`src/rtl/rf_wport_sched_pkg.sv`:
```
// Shared core types (register address, 64-bit word) plus the writeback request bundle
// used by the register-file write-port scheduler.
package common;

    typedef logic [4:0]  creg_addr_t;
    typedef logic [63:0] u64;

    typedef struct packed {
        logic       valid;
        creg_addr_t dst;
        u64         data;
    } wb_req_t;

    localparam int NUM_WB_REQ = 3;

endpackage

```
`src/rtl/rf_wport_sched_rr_arbiter.sv`:
```
// Round-robin arbiter: one-hot combinational grant, search starts at the pointer,
// pointer moves past the granted index only when the caller reports a transfer.
module rr_arbiter #(
    parameter int N = 3
) (
    input  logic         clk,
    input  logic         reset,
    input  logic [N-1:0] req,
    input  logic         advance,
    output logic [N-1:0] gnt
);

    localparam int PW = (N > 1) ? $clog2(N) : 1;

    logic [PW-1:0] ptr;
    logic [PW-1:0] ptr_next;
    logic          found;
    int            idx;

    // Scan N positions starting at ptr, wrapping modulo N; first requester wins.
    always_comb begin
        gnt      = '0;
        ptr_next = ptr;
        found    = 1'b0;
        idx      = 0;
        for (int i = 0; i < N; i++) begin
            idx = int'(ptr) + i;
            if (idx >= N) begin
                idx = idx - N;
            end
            if (!found && req[idx]) begin
                gnt[idx] = 1'b1;
                found    = 1'b1;
                ptr_next = (idx == N - 1) ? '0 : PW'(idx + 1);
            end
        end
    end

    always_ff @(posedge clk) begin
        if (reset) begin
            ptr <= '0;
        end else if (advance) begin
            ptr <= ptr_next;
        end
    end

endmodule

```
`src/rtl/rf_wport_sched.sv`:
```
// Integer regfile write-port scheduler: round-robin writeback arbitration, registered
// write stage and busy scoreboard for issue hazards. Optional counters: RF_WPORT_STATS_EN.
module rf_wport_sched
    import common::*;
#(
    parameter int NREQ  = NUM_WB_REQ,
    parameter int NREGS = 32
) (
    input  logic                        clk,
    input  logic                        reset,
    input  logic                        flush,
    input  logic [NREQ-1:0]             req_valid,
    input  creg_addr_t [NREQ-1:0]       req_dst,
    input  u64 [NREQ-1:0]               req_data,
    output logic [NREQ-1:0]             req_ready,
    input  logic                        iss_valid,
    input  creg_addr_t                  iss_rs1,
    input  creg_addr_t                  iss_rs2,
    input  creg_addr_t                  iss_rd,
    input  logic                        iss_wen,
    output logic                        iss_stall,
    output logic                        rf_wvalid,
    output creg_addr_t                  rf_wa,
    output u64                          rf_wd,
    output logic [NREGS-1:0]            sb_busy
`ifdef RF_WPORT_STATS_EN
    ,
    output logic [31:0]                 stat_conflict,
    output logic [31:0]                 stat_stall
`endif
);

    logic [NREQ-1:0]  req_eligible;
    logic             xfer;
    wb_req_t          sel;
    logic             set_en;
    logic [NREGS-1:0] busy_next;
    logic             rs1_busy;
    logic             rs2_busy;
    logic             rd_busy;

    // Flush suppresses all grants, so the pointer cannot move during a flush cycle.
    assign req_eligible = req_valid & {NREQ{~flush}};

    rr_arbiter #(.N(NREQ)) u_arb (
        .clk     (clk),
        .reset   (reset),
        .req     (req_eligible),
        .advance (xfer),
        .gnt     (req_ready)
    );

    assign xfer = |req_ready;

    always_comb begin
        sel = '0;
        for (int i = 0; i < NREQ; i++) begin
            if (req_ready[i]) begin
                sel.valid = 1'b1;
                sel.dst   = req_dst[i];
                sel.data  = req_data[i];
            end
        end
    end

    // Writes to x0 are consumed but never reach the regfile port.
    always_ff @(posedge clk) begin
        if (reset) begin
            rf_wvalid <= 1'b0;
            rf_wa     <= '0;
            rf_wd     <= '0;
        end else if (flush) begin
            rf_wvalid <= 1'b0;
        end else begin
            rf_wvalid <= sel.valid && (sel.dst != '0);
            if (sel.valid) begin
                rf_wa <= sel.dst;
                rf_wd <= sel.data;
            end
        end
    end

    assign rs1_busy  = (iss_rs1 != '0) && sb_busy[iss_rs1];
    assign rs2_busy  = (iss_rs2 != '0) && sb_busy[iss_rs2];
    assign rd_busy   = (iss_rd  != '0) && sb_busy[iss_rd];
    assign iss_stall = iss_valid && (rs1_busy || rs2_busy || (iss_wen && rd_busy));
    assign set_en    = iss_valid && !iss_stall && iss_wen && (iss_rd != '0);

    // Clear is applied before set so a same-register collision leaves the bit set.
    always_comb begin
        busy_next = sb_busy;
        if (rf_wvalid) begin
            busy_next[rf_wa] = 1'b0;
        end
        if (set_en) begin
            busy_next[iss_rd] = 1'b1;
        end
        busy_next[0] = 1'b0;
    end

    always_ff @(posedge clk) begin
        if (reset || flush) begin
            sb_busy <= '0;
        end else begin
            sb_busy <= busy_next;
        end
    end

`ifdef RF_WPORT_STATS_EN
    // Free-running, wrapping counters; flush deliberately leaves them untouched.
    always_ff @(posedge clk) begin
        if (reset) begin
            stat_conflict <= '0;
            stat_stall    <= '0;
        end else begin
            if ($countones(req_valid) >= 2) begin
                stat_conflict <= stat_conflict + 32'd1;
            end
            if (iss_stall) begin
                stat_stall <= stat_stall + 32'd1;
            end
        end
    end
`endif

endmodule

```
`config.mk`:
```
export PLATFORM = ihp-sg13g2
export DESIGN_NAME = rf_wport_sched
export DESIGN_NICKNAME = d
export VERILOG_FILES = /design/src/rtl/rf_wport_sched_pkg.sv /design/src/rtl/rf_wport_sched_rr_arbiter.sv /design/src/rtl/rf_wport_sched.sv
export SDC_FILE = /design/constraint.sdc
export NUM_CORES = 1
export LEC_CHECK = 0
export ABC_AREA = 1
export BUFFER_PORTS_ARGS = -buffer_cell sg13g2_buf_1
export CAP_MARGIN = 20
export CORE_ASPECT_RATIO = 2
export CORE_MARGIN = 22
export CORE_UTILIZATION = 46
export CTS_CLUSTER_DIAMETER = 50
export DETAILED_ROUTE_END_ITERATION = 12
export MAX_ROUTING_LAYER = Metal4
export PLACE_DENSITY = 0.84
export SLEW_MARGIN = 20
export SYNTH_ARGS = -nofsm -noshare
export SYNTH_HDL_FRONTEND = slang
export SYNTH_SLANG_ARGS = --single-unit
```
`constraint.sdc`:
```
create_clock -name clk -period 1.43 [get_ports clk]
set_input_delay 0.2145 -clock clk [delete_from_list [all_inputs] [get_ports clk]]
set_output_delay 0.2145 -clock clk [all_outputs]
set_load 0.02 [all_outputs]
```
---- Word level (Yosys, flattened, before mapping) ----
Cells that the tools add are included.
cells by class
  reductions and logical operators ........ 31
  multiply operators ...................... 0
  multiplexer cells ....................... 44
  add/subtract/negate cells ............... 8
  equality and inequality tests ........... 3
  divide/modulo/power cells ............... 0
  shift-type cells ........................ 0
  magnitude comparators ................... 15
  bitwise logic cells ..................... 7
operator list
  operator                                                            count
  2-to-1 mux 70 bit                                                   3
  2-to-1 mux 32 bit                                                   5
  equality test 32 x 3 -> 1 bit, second input constant                3
  greater-or-equal comparator 32 x 1 -> 1 bit, second input constant  3
  less-than comparator 32 x 4 -> 1 bit, second input constant         3
  greater-or-equal comparator 32 x 3 -> 1 bit, second input constant  2
  subtractor 32 x 3 -> 32 bit, second input constant                  2
  bitwise AND 32 bit                                                  1
  NOT 32 bit                                                          1
  bitwise OR 32 bit                                                   1
  less-than comparator 5 x 6 -> 1 bit, second input constant          4
  nonzero test 5 bit                                                  4
  logical AND 1 bit                                                   16
  2-to-1 mux 1 bit                                                    16
  binary-select mux 1 bit (select 5 bit)                              3
  2-to-1 mux 2 bit                                                    6
  demux 1 bit (select 5 bit)                                          2
  greater-or-equal comparator 5 x 1 -> 1 bit, second input constant   2
  2-to-1 mux 3 bit                                                    3
  adder 2 bit, second input constant                                  3
  binary-select mux 1 bit (select 2 bit)                              3
  demux 1 bit (select 2 bit)                                          3
  bitwise OR 3 bit                                                    2
  AND reduction 2 bit                                                 2
  other kinds (11)                                                    15
storage, ports and cells
  latch bits .............................. 0
  RAM bits ................................ 0
  output and inout bits ................... 106
  input port bits ......................... 230
  bits in read-only memories .............. 0
  register bits ........................... 104
  memories ................................ 0

---- Logic depth before layout (Yosys ltp) ----
Gate-level depths: netlist of the first run.
  word-level depth ........................ 17
  depth in mapped cells ................... 17
  gate-level depth less buffers ........... 15

---- Modules after synthesis ----
From an unflattened synthesis of the first run, not the netlist that was laid out.
unflattened totals
  cells, all modules ...................... 1080
  area total of the unflattened synthesis .. 13887.3 µm²
by module, submodules not included
  module          instances  cells an instance  seq. area each (µm²)  area an instance (µm²)
  rf_wport_sched  1          1015               4947.9                13263.2
  rr_arbiter      1          65                 98.0                  624.2

---- Worst setup path before layout of the first run ----
OpenSTA, ideal clock, no wires.
  kind .................................... register -> register
  start ................................... reg u_arb.ptr[0]
  end ..................................... reg rf_wd[0]
  required time ........................... 1302 ps
  arrival time ............................ 1330 ps
  setup slack ............................. -29 ps
  stages on the path, launching flop included .. 15
  path through ............................ dfrbpq_1 > xor2_1 > nor2_2 > inv_2 > nand2_2 > inv_2 > nand2_1 > nand2_2 > nand2_2 > buf_8 > nor3_2 > buf_16 > buf_16 > nand2_2 > a21oi_2
between the ends
  longest elaborated chain between the ends .. 16
RTL lines
  what                                                                  RTL line                         source
  from (decl)                                                           rf_wport_sched_rr_arbiter.sv:15  logic [PW-1:0] ptr;
  from (signal assigned)                                                rf_wport_sched_rr_arbiter.sv:43  ptr <= ptr_next;
  branches (longest 11 deep; another with subtractor 32 x 3 -> 32 bit)  --
  2-to-1 mux 3 bit (*)                                                  rf_wport_sched_rr_arbiter.sv:31  if (!found && req[idx]) begin
  2-to-1 mux 70 bit (2 in a row)                                        rf_wport_sched.sv:58             if (req_ready[i]) begin
  2-to-1 mux 70 bit (*)                                                 rf_wport_sched.sv:58
  AND reduction 2 bit (no source line)                                  --
  to (signal assigned)                                                  rf_wport_sched.sv:78             rf_wd <= sel.data;
  to (decl)                                                             rf_wport_sched.sv:24             output u64 rf_wd,
Every way passes the cells marked *. The select of a mux whose other input is x is not followed.
A chain may end at the register's enable or synchronous reset.

---- Worst setup path in the final report of the first run ----
  start ................................... reg u_arb.ptr[0]
  end ..................................... reg rf_wd[11]
The elaborated chain is that of the path after synthesis.

==> metrics.md, run 1 <==
| Metric | Value |
|---|---|
| Tapcells | `0` |
| Type of the most critical hold path | `in2reg` |
| Syn Inst Count | `922` |
| Pre-CTS setup slack | `-634 ps` |
| Final Non-Filler Cells | `1572` |
| Synth top area share | `0.373` |
| Post-synthesis mux area share | `0` |
| Yosys cell types | `29` |
| Max Cap Viol | `0` |
| RD Place Congestion | `0.846` |
| Dpl hpwl | `between 30000 and 40000 µm` |
| Crit path kind | `reg2reg` |
| FP Rows | `63` |
| Failing checks | `fanout limit, setup timing` |
| Largest family of logic cells by synthesized area | `simple AND/OR/NAND/NOR gates` |
| DRT iter0 DRCs | `between 700 and 800` |
| Area leader, netlist | `dfrbpq_1` |
| Final wirelength | `approximately 48000 µm` |
| Peak VDD IR | `~19 mV` |
| Core ar. | `28800 µm²` |
| P per Cell Area | `between 800 and 900 nW/µm²` |
| GRT Residual Overflow | `0` |
| Worst setup margin | `-316 ps` |
| Placed Cells | `1493` |
| Syn-to-layout area delta | `51.8%` |
| Num CTS Buffers | `17` |
| WHS | `154 ps` |
| Finish-stage setup viols | `96` |
| Htree depth | `4` |
| Slew Limit Fails | `0` |
| Final worst path period share | `1.22` |
| Fin nets | `1789` |
| Clock Path Buffers | `2` |
| Global Route Usage Sum | `0.172` |
| Area share of and/or/nand/nor cells after synthesis | `0.294` |
| Mean Syn Cell Area | `about 15 µm²` |
| Unrepaired setup endpoints after global routing | `yes` |
| Pin count of the biggest net entering global routing | `17` |
| Status | `finished, violations left` |
| Metal3 wire length | `20700 µm` |
| Synth area leaders | `dfrbpq_1 37%, a21oi_2 7.6%, a221oi_1 6.9%, nand3_1 6.5%, nand2_2 6.3%` |
| Startpoint Class | `register` |
| Worst-Margin Slew | `296 ps` |
| Root Driver | `buf_8` |
| Clock Skew | `4.96 ps` |
| Clock-pin transition on the worst setup and hold timing paths | `30 ps` |
| Port Buffer Count | `334` |
| Synth Register Bits | `103` |
| Final hold viol count | `0` |
| Mapped Area | `approximately 14000 µm²` |
| Max-fanout violation count | `1` |
| Vias in the first global route | `8590` |
| F_max | `573 MHz` |
| Die area | `47300 µm²` |
| DR WL/cell | `30.5 µm` |
| Share of layout cells above drive strength 1 | `0.253` |
| # DRC | `0` |
| Tot Pwr | `0.0177 W` |
| First-pass GRT wire length | `64000 µm` |
| Worst Setup End Kind | `register` |
| CP max FO | `5` |
| Seq/Total Area, Yosys | `0.373` |
| Initial antenna violation count | `0` |
| Compound-Gate Fraction of Synth Area | `0.203` |
| Die extent in x | `165 µm` |
| Crit path time final | `1750 ps` |
| CTS Sinks | `103` |
| DRT antenna net count | `0` |
| Top_reg_cell synth | `dfrbpq_1` |
| Synth Warn # | `1` |
| WL Metal2 | `22100 µm` |
| Worst EP required | `about 1600 ps` |
| Pre-Repair DR Iteration Count | `5` |
| Crit path DAT | `1920 ps` |
| Die H | `287 µm` |
| Most common cell in the netlist | `nand2_1` |
| Xor-xnor portion of the synthesized cell area | `0.00107` |
| WL Metal4 | `5190 µm` |
| CTS tree | `done` |
| Num ports | `336` |
| Worst skew pair latency | `~300 ps` |
| Most instantiated cells after synthesis | `108 x nand2_1, 103 x dfrbpq_1, 97 x nand3_1, 78 x nand2_2, 78 x nor2b_1` |
| Leakage | `approximately 720 nW` |
| Vias | `9447` |
| Starting Density | `0.470` |
| Post-DR vias/cell | `roughly 6` |
| Slew headroom | `0.882` |
| Number of diodes | `0` |
metal layers:
layer / part of all wire / global-route usage / vias up
Metal1: - / - / 4411
Metal2: 0.46 / 0.307 / 4334
Metal3: 0.43 / 0.193 / 702
Metal4: 0.11 / 0.0110 / 0
Metal5: 0 / - / -
worst paths after layout:
path                 startpoint  cells past startpoint   endpoint  slack (ps)
hold reg to reg        rf_wd[8]                      2   rf_wd[8]         300
setup reg to reg   u_arb.ptr[0]                     15  rf_wd[11]        -320
hold / removal    req_data[175]                      3  rf_wd[47]         150
setup / recovery   u_arb.ptr[0]                     15  rf_wd[11]        -320
power by group:
group          switching, W  internal [W]
Clock              0.000908       0.00174
Sequential         0.000516       0.00523
Combinational       0.00443       0.00487
Total               0.00585        0.0118
metrics by stage:
step                      instance area (µm²)   util  TNS (ps)
after floorplan                         14300      -     -1080
after global placement                  17600  0.609    -23050
after detailed placement                17600  0.610    -40860
after CTS                               19700  0.683    -13840
after global routing                    20500  0.713    -31330
final                                   20500  0.713    -19830
layout make-up:
class                      count  area, µm²
fill                        1223       8270
sequential                   103       5070
timing repair buffer         587       6460
multi-input combinational    679       6970
tie                          104        755
clock inverter                 9       49.0
clock buffer                  23        793
inverter                      67        439
critical path, stage by stage (launching register included):
cell and delay, ps:
dfrbpq_2 210, xor2_1 170, nor2_2 90, buf_1 80
inv_2 30, nand2_2 50, inv_2 40, nand2_2 60
nand2_2 50, nand2_2 80, buf_8 100, buf_16 70
buf_1 120, buf_2 120, a221oi_1 230, a21oi_2 110
kinds of logic (layout without fill, tap and decap cells):
kind of cell,after synthesis,count (layout)
xor+xnor,1,1
other cells,2,104
buf+inv,138,686
compound gates,222,222
simple gates,456,456
flops,103,103
cell usage in the layout (no fill, tap or decap), types with 3 or more instances in the layout:
master	count
tiehi	103
a21oi_2	78
nor2_2	13
buf_1	462
buf_16	53
nand2_1	93
buf_8	37
dfrbpq_2	16
a221oi_1	64
nor2b_2	26
inv_1	55
nand2b_1	4
dfrbpq_1	87
buf_2	40
inv_2	17
inv_8	3
nor2_1	64
nand3_1	97
nor3_2	3
nor3_1	9
o21ai_1	37
a21oi_1	42
nor2b_1	53
nand2_2	93
buf_4	18
sequential cells by signal, indices dropped and copies added (netlist names):
signal	cells
rf_wd	64
sb_busy	31
rf_wa	5
u_arb.ptr	2
rf_wvalid	1
repair_timing:
| item | in CTS | in global routing |
|---|---|---|
| gates resized for setup | 111 | 117 |
| endpoints found under the setup margin | 81 | 107 |
| hold buffers | 0 | 0 |
| pin swaps | 36 | 59 |
| setup buffers | 33 | 17 |
(Power assumes the default switching activity.)
==> run 2: changes to the inputs <==
- CORE_UTILIZATION: 46 -> 50
- PLACE_DENSITY: 0.84 -> 0.87
- clock period: 1.43 -> 1.8 ns (I/O delays scaled with it)
==> run 2 against run 1 <==
The flow finishes with violations (fanout limit). Non-clock buffer count decreased by 106. Global-route usage decreased by 0.57 points. Sequential power decreased by 21%. Total power decreased by 36%. Critical path depth decreased by 4. Sequential cell count unchanged.
==> metrics.md, run 2 (synthesis results as in run 1) <==
| Metric | Value |
|---|---|
| Pre-Repair DR Iteration Count | `5 (unchanged)` |
| Tapcells | `0 (unchanged)` |
| Finish-stage setup viols | `0 (-100%)` |
| Final worst path period share | `0.975` |
| Worst-Margin Slew | `509 ps (+213 ps)` |
| Worst skew pair latency | `300 ps (about the same)` |
| CP max-delay cell | `dfrbpq_2` |
| DR WL/cell | `27.4 µm (-10%)` |
| Vias in the first global route | `8069 (-6.1%)` |
| Reg with most FFs | `rf_wd` |
| Max-fanout violation count | `1 (unchanged)` |
| Pin count of the biggest net entering global routing | `17 (unchanged)` |
| Pre-CTS setup slack | `-13.5 ps (+620 ps)` |
| Crit path kind | `reg2out` |
| Reg2Reg Depth | `14 (-1)` |
| R2R Path Start | `u_arb.ptr[1]` |
| Final hold viol count | `0 (unchanged)` |
| Number of diodes | `0 (unchanged)` |
| Vias | `8351 (-12%)` |
| Clock Path Buffers | `2 (unchanged)` |
| DRT iter0 DRCs | `630 (-13%)` |
| Peak VDD IR | `9.11 mV (-52%)` |
| Most frequent cells in the layout | `425 x buf_1, 103 x nand2_1, 103 x tiehi` |
| RD Place Congestion | `0.859 (+1.5%)` |
| R2r endpoint | `rf_wd[19]` |
| Core Util, Final | `0.663 (-0.0502)` |
| # DRC | `0 (unchanged)` |
| WHS | `208 ps (+54.6 ps)` |
| Root Driver | `buf_8` |
| Clock Skew | `7.62 ps (+2.67 ps)` |
| Worst setup margin | `45.5 ps (+361 ps)` |
| Syn-to-layout area delta | `31.2%` |
| Critical path origin | `u_arb.ptr[1]` |
| Worst Setup EP | `req_ready[2]` |
| R2r setup slk | `60 ps (+380 ps)` |
| Fill cell count | `1371 (+12%)` |
| Share of layout cells above drive strength 1 | `0.171 (-0.0826)` |
| Worst EP required | `1530 ps (-70 ps)` |
| CTS tree | `done` |
| Commonest non-fill, non-tap cell in the layout | `buf_1` |
| F_max | `approximately 570 MHz` |
| Max incr delay on CP | `230 ps (about the same)` |
| Status | `finished, violations left` |
| Core ar. | `26800 µm² (-7.0%)` |
| Dpl hpwl | `34200 µm (-6.0%)` |
| Unrepaired setup endpoints after global routing | `yes` |
| Crit path time final | `1750 ps` |
| Global Route Usage Sum | `0.167 (-0.00574)` |
| CTS Sinks | `103 (unchanged)` |
| Max FFs per register | `64 (unchanged)` |
| Cell Chain, Critical Path | `xor2_1, nor2_2, nor2_2, nand2_2, nor2_2, buf_2, nand2_2, nand2_2, buf_8, buf_16, buf_8` |
| Clock-pin transition on the worst setup and hold timing paths | `30 ps (about the same)` |
| Slew Limit Fails | `0 (unchanged)` |
| Leakage | `672 nW (-6.4%)` |
| Worst Setup End Kind | `output port` |
| CP max FO | `7 (+2)` |
| Post-DR vias/cell | `5.72 (-4.8%)` |
| Max Cap Viol | `0 (unchanged)` |
| First-pass GRT wire length | `58200 µm (-9.0%)` |
| Starting Density | `0.505 (+0.0354)` |
| DRT antenna net count | `0 (unchanged)` |
| Startpoint Class | `register` |
| Setup TNS | `0 ps (+19830 ps)` |
| Regs by FF count | `rf_wd: 64 flops, sb_busy: 31 flops, rf_wa: 5 flops` |
| Die area | `44300 µm² (-6.4%)` |
| Initial antenna violation count | `0 (unchanged)` |
| Type of the most critical hold path | `in2reg` |
| Port Buffer Count | `334 (unchanged)` |
| Num CTS Buffers | `17 (unchanged)` |
| Failing checks | `fanout limit` |
| GRT Residual Overflow | `0 (unchanged)` |
| Crit path DAT | `1480 ps (-440 ps)` |
| Fin nets | `1683 (-5.9%)` |
| Slew headroom | `0.797 (-0.0848)` |
| Htree depth | `4 (unchanged)` |
| Die H | `277 µm (-3.5%)` |
| Final wirelength | `40000 µm (-17%)` |
| FP Rows | `61 (-3.2%)` |
| Num ports | `336 (unchanged)` |
| Die extent in x | `160 µm (-3.0%)` |
| Hold buffer count at cts | `0 (unchanged)` |
| P per Cell Area | `635 nW/µm² (-26%)` |
[run 2: changes by cell type in the layout (fill, tap and decap cells not counted), sizes merged]
cell,delta
buf,-112
[run 2: repair_timing]
item	CTS	global route
pin swaps	4	13
setup endpoints to repair	3	53
setup buffers	6	20
resized for setup	7	22
[run 2: through the flow]
stage / instances / area, µm² / power [W]
detailed placement: 1410 / 16600 / 0.00900
CTS: 1442 / 17500 / 0.0111
floorplan: 1024 / 14300 / 0.00814
finish: 1460 / 17800 / 0.0113
global route: 1460 / 17800 / 0.0118
global placement: 1410 / 16600 / 0.00887
[run 2: cell type report]
class                      instances  area, µm²  area share
clock buffer                      17        749      0.0422
sequential                       103       5050       0.285
timing repair buffer             481       3980       0.224
multi-input combinational        679       6770       0.381
inverter                          67        397      0.0224
clock inverter                     9       49.0     0.00276
tie                              104        755      0.0425
[run 2: power by group]
group	internal [W]	switching, W
Combinational	0.00184	0.00288
Sequential	0.00415	0.000373
Clock	0.00135	0.000683
[run 2: worst min path at each step]
stage	startpoint	end	slack (ps)	cells past startpoint
detailed placement	rf_wd[18]	rf_wd[18]	290	2
global placement	rf_wd[16]	rf_wd[16]	290	2
finish	req_data[173]	rf_wd[45]	210	3
global route	req_data[143]	rf_wd[15]	180	3
CTS	req_data[143]	rf_wd[15]	180	3
floorplan	u_arb.ptr[0]	u_arb.ptr[0]	340	2
[run 2: per-layer routing]
layer | GRT usage | vias to the layer above | routed length (µm)
Metal1 | - | 4181 | -
Metal2 | 0.288 | 3714 | 18100
Metal3 | 0.191 | 456 | 18800
Metal4 | 0.0134 | 0 | 3160
Metal5 | - | - | 0
[run 2: critical path: cells and delay by family (launching register included)]
family	cells	cell delay [ps]
XOR/XNOR	1	160
AND/OR/NAND/NOR	6	450
buffers and inverters	4	330
flip-flops	1	230
==> run 3: changes to the inputs <==
- BUFFER_PORTS_ARGS: -buffer_cell sg13g2_buf_1 -> unset
- DONT_BUFFER_PORTS: unset -> 1
- PLACE_DENSITY: 0.87 -> 0.72
==> run 3 against run 2 <==
Highest routed layer unchanged. Register-to-register slack about the same. Final cell count shrank 23%. Global-route usage shrank 1.3 points. Clock power about the same. Combinational power decreased by 16%. Count of clock-buffer cells in the layout is the same. Critical endpoint is now rf_wd[31]. Critical path depth increased by 3. First-iteration DRC count down 8.1%. The flow still finishes with violations (fanout limit). Sequential share of layout area increased by 3.9 points. Total power fell by 0.99%.
==> metrics.md, run 3 (synthesis results as in run 1) <==
| Metric | Value |
|---|---|
| Crit path kind | `reg2reg` |
| Final worst path period share | `0.974 (about the same)` |
| P per Cell Area | `716 nW/µm² (+13%)` |
| GRT Residual Overflow | `0 (unchanged)` |
| Reg with most FFs | `rf_wd` |
| Syn-to-layout area delta | `15.3%` |
| Hold buffer count at cts | `0 (unchanged)` |
| Reg2Reg Depth | `14 (unchanged)` |
| Clock power share | `0.183 (+0.003)` |
| Root Driver | `buf_8` |
| Failing checks | `fanout limit` |
| Slew Limit Fails | `0 (unchanged)` |
| Clock Skew | `4.21 ps (-3.42 ps)` |
| RD Place Congestion | `0.832 (-3.2%)` |
| R2r setup slk | `50 ps (about the same)` |
| CP max FO | `8 (+1)` |
| DR WL/cell | `33.0 µm (+20%)` |
| Port Buffer Count | `0 (-100%)` |
| Crit path time final | `1750 ps (-1.04 ps)` |
| Share of layout cells above drive strength 1 | `0.233 (+0.0625)` |
| Worst EP required | `1980 ps (+450 ps)` |
| Most frequent cells in the layout | `104 x nand2_1, 103 x tiehi, 99 x dfrbpq_1` |
| Worst skew pair latency | `300 ps (about the same)` |
| DRT iter0 DRCs | `579 (-8.1%)` |
| Comb power frac | `0.354 (-0.065)` |
| Max FFs per register | `64 (unchanged)` |
| Fill cell count | `1490 (+8.7%)` |
| Commonest non-fill, non-tap cell in the layout | `nand2_1` |
| Worst Setup End Kind | `register` |
| Hold EP | `rf_wd[42]` |
| Type of the most critical hold path | `in2reg` |
| FP Rows | `61 (unchanged)` |
| Slew headroom | `0.819 (+0.0221)` |
| First-pass GRT wire length | `52800 µm (-9.4%)` |
| CTS Sinks | `103 (unchanged)` |
| Fin nets | `1347 (-20%)` |
| Die H | `277 µm (unchanged)` |
| Initial antenna violation count | `0 (unchanged)` |
| WHS Path Cells | `1 (-2)` |
| Global Route Usage Sum | `0.153 (-0.0132)` |
| Dpl hpwl | `31100 µm (-9.1%)` |
| Core Util, Final | `0.582 (-0.0805)` |
| R2r endpoint | `rf_wd[31]` |
| Clock-pin transition on the worst setup and hold timing paths | `30 ps (about the same)` |
| Post-DR vias/cell | `6.22 (+8.7%)` |
| Pin count of the biggest net entering global routing | `73 (+56)` |
| Switching power | `0.00377 W (-4.3%)` |
| Clock Path Buffers | `2 (unchanged)` |
| # DRC | `0 (unchanged)` |
| Htree depth | `4 (unchanged)` |
| Max Cap Viol | `0 (unchanged)` |
| Crit path DAT | `1930 ps (+450 ps)` |
| Multi-input logic area | `6800 µm² (+0.48%)` |
| Switch share | `0.338 (-0.0116)` |
| Tot Pwr | `0.0112 W (-0.99%)` |
| Pre-Repair DR Iteration Count | `4 (-1)` |
| DRT antenna net count | `0 (unchanged)` |
| Starting Density | `0.505 (unchanged)` |
| Status | `finished, violations left` |
| Num ports | `336 (unchanged)` |
| R2R Path Start | `u_arb.ptr[1]` |
| Regs by FF count | `rf_wd: 64 flops, sb_busy: 31 flops, rf_wa: 5 flops` |
| F_max | `570 MHz (about the same)` |
| Die extent in x | `160 µm (unchanged)` |
| Final wirelength | `37100 µm (-7.3%)` |
| Sequential power share | `0.463 (+0.062)` |
| Peak VDD IR | `8.15 mV (-11%)` |
| Startpoint Class | `register` |
| Storage element area | `5050 µm² (about the same)` |
| Number of diodes | `0 (unchanged)` |
| Hold Startpoint | `reset` |
| Finish-stage setup viols | `0 (unchanged)` |
| Final hold viol count | `0 (unchanged)` |
| Vias in the first global route | `6668 (-17%)` |
| Tapcells | `0 (unchanged)` |
| Num CTS Buffers | `17 (unchanged)` |
| Max-fanout violation count | `1 (unchanged)` |
| Vias | `6987 (-16%)` |
| Unrepaired setup endpoints after global routing | `yes` |
| Core ar. | `26800 µm² (unchanged)` |
| Worst-Margin Slew | `454 ps (-55.3 ps)` |
| Die area | `44300 µm² (unchanged)` |
| Int Pwr | `0.00740 W (+0.77%)` |
| Leakage | `785 nW (+17%)` |
| CTS tree | `done` |
run 3: how the worst max path moves through the flow:
stage | startpoint | cells after the start | slack, ps | to
6_report | u_arb.ptr[1] | 14 | 50 | rf_wd[31]
5_1_grt | u_arb.ptr[1] | 19 | -110 | rf_wvalid
4_1_cts | u_arb.ptr[0] | 14 | 0.2 | rf_wd[15]
3_5_place_dp | u_arb.ptr[0] | 13 | -40 | rf_wd[15]
3_3_place_gp | flush | 14 | -10 | rf_wd[15]
2_1_floorplan | iss_rd[1] | 16 | 300 | iss_stall
run 3: layer usage:
metal | wire length [µm] | share of wire | up-vias | track usage
Metal2 | 17500 | 0.47 | 3167 | 0.270
Metal5 | 0 | 0 | - | -
Metal1 | - | - | 3522 | -
Metal3 | 17500 | 0.47 | 298 | 0.179
Metal4 | 2000 | 0.054 | 0 | 0.00267
run 3: stage by stage:
step | cell area, µm² | TNS [ps] | instances | setup slack, ps | hold slack, ps
after CTS | 14900 | 0 | 1095 | 0.157 | 47.4
after detailed placement | 13900 | -57.7 | 1057 | -37.6 | 334
after floorplan | 14300 | 0 | 1024 | 302 | 337
after global routing | 15600 | -2390 | 1124 | -107 | 25.9
after global placement | 13900 | -11.6 | 1057 | -11.6 | 333
final | 15600 | 0 | 1124 | 46.5 | 32.0
run 3: final cells by class:
class                   count  share of cell area
inverters                  67              0.0256
flip-flops and latches    103               0.324
clock buffers              17              0.0481
tie cells                 104              0.0484
multi-input cells         679               0.436
clock inverters             9             0.00314
repair buffers            145               0.114
run 3: critical path: stages, from the launching register on:
cell and delay, ps:
dfrbpq_2 210, xor2_1 170, buf_2 130, nor2b_2 30, nor2_2 110, nor2_2 80, buf_1 80, a21oi_2 130
buf_8 120, inv_8 30, nor3_2 150, buf_8 130, buf_4 130, nand2_2 60, a21oi_2 60
run 3: power groups by stage:
stage | Combinational (W) | Sequential, W | Clock (W)
after CTS | 0.00326 | 0.00521 | 0.00208
after detailed placement | 0.00312 | 0.00523 | 0
after floorplan | 0.00326 | 0.00489 | 0
after global routing | 0.00429 | 0.00526 | 0.00217
final | 0.00396 | 0.00517 | 0.00204
after global placement | 0.00306 | 0.00523 | 0
run 3: what timing repair did:
item / in CTS / in global routing
endpoints found under the setup margin: 15 / 87
pin swaps: 9 / 21
setup buffers: 12 / 29
resized for setup: 18 / 73
endpoints found under the hold margin: 0 / 0
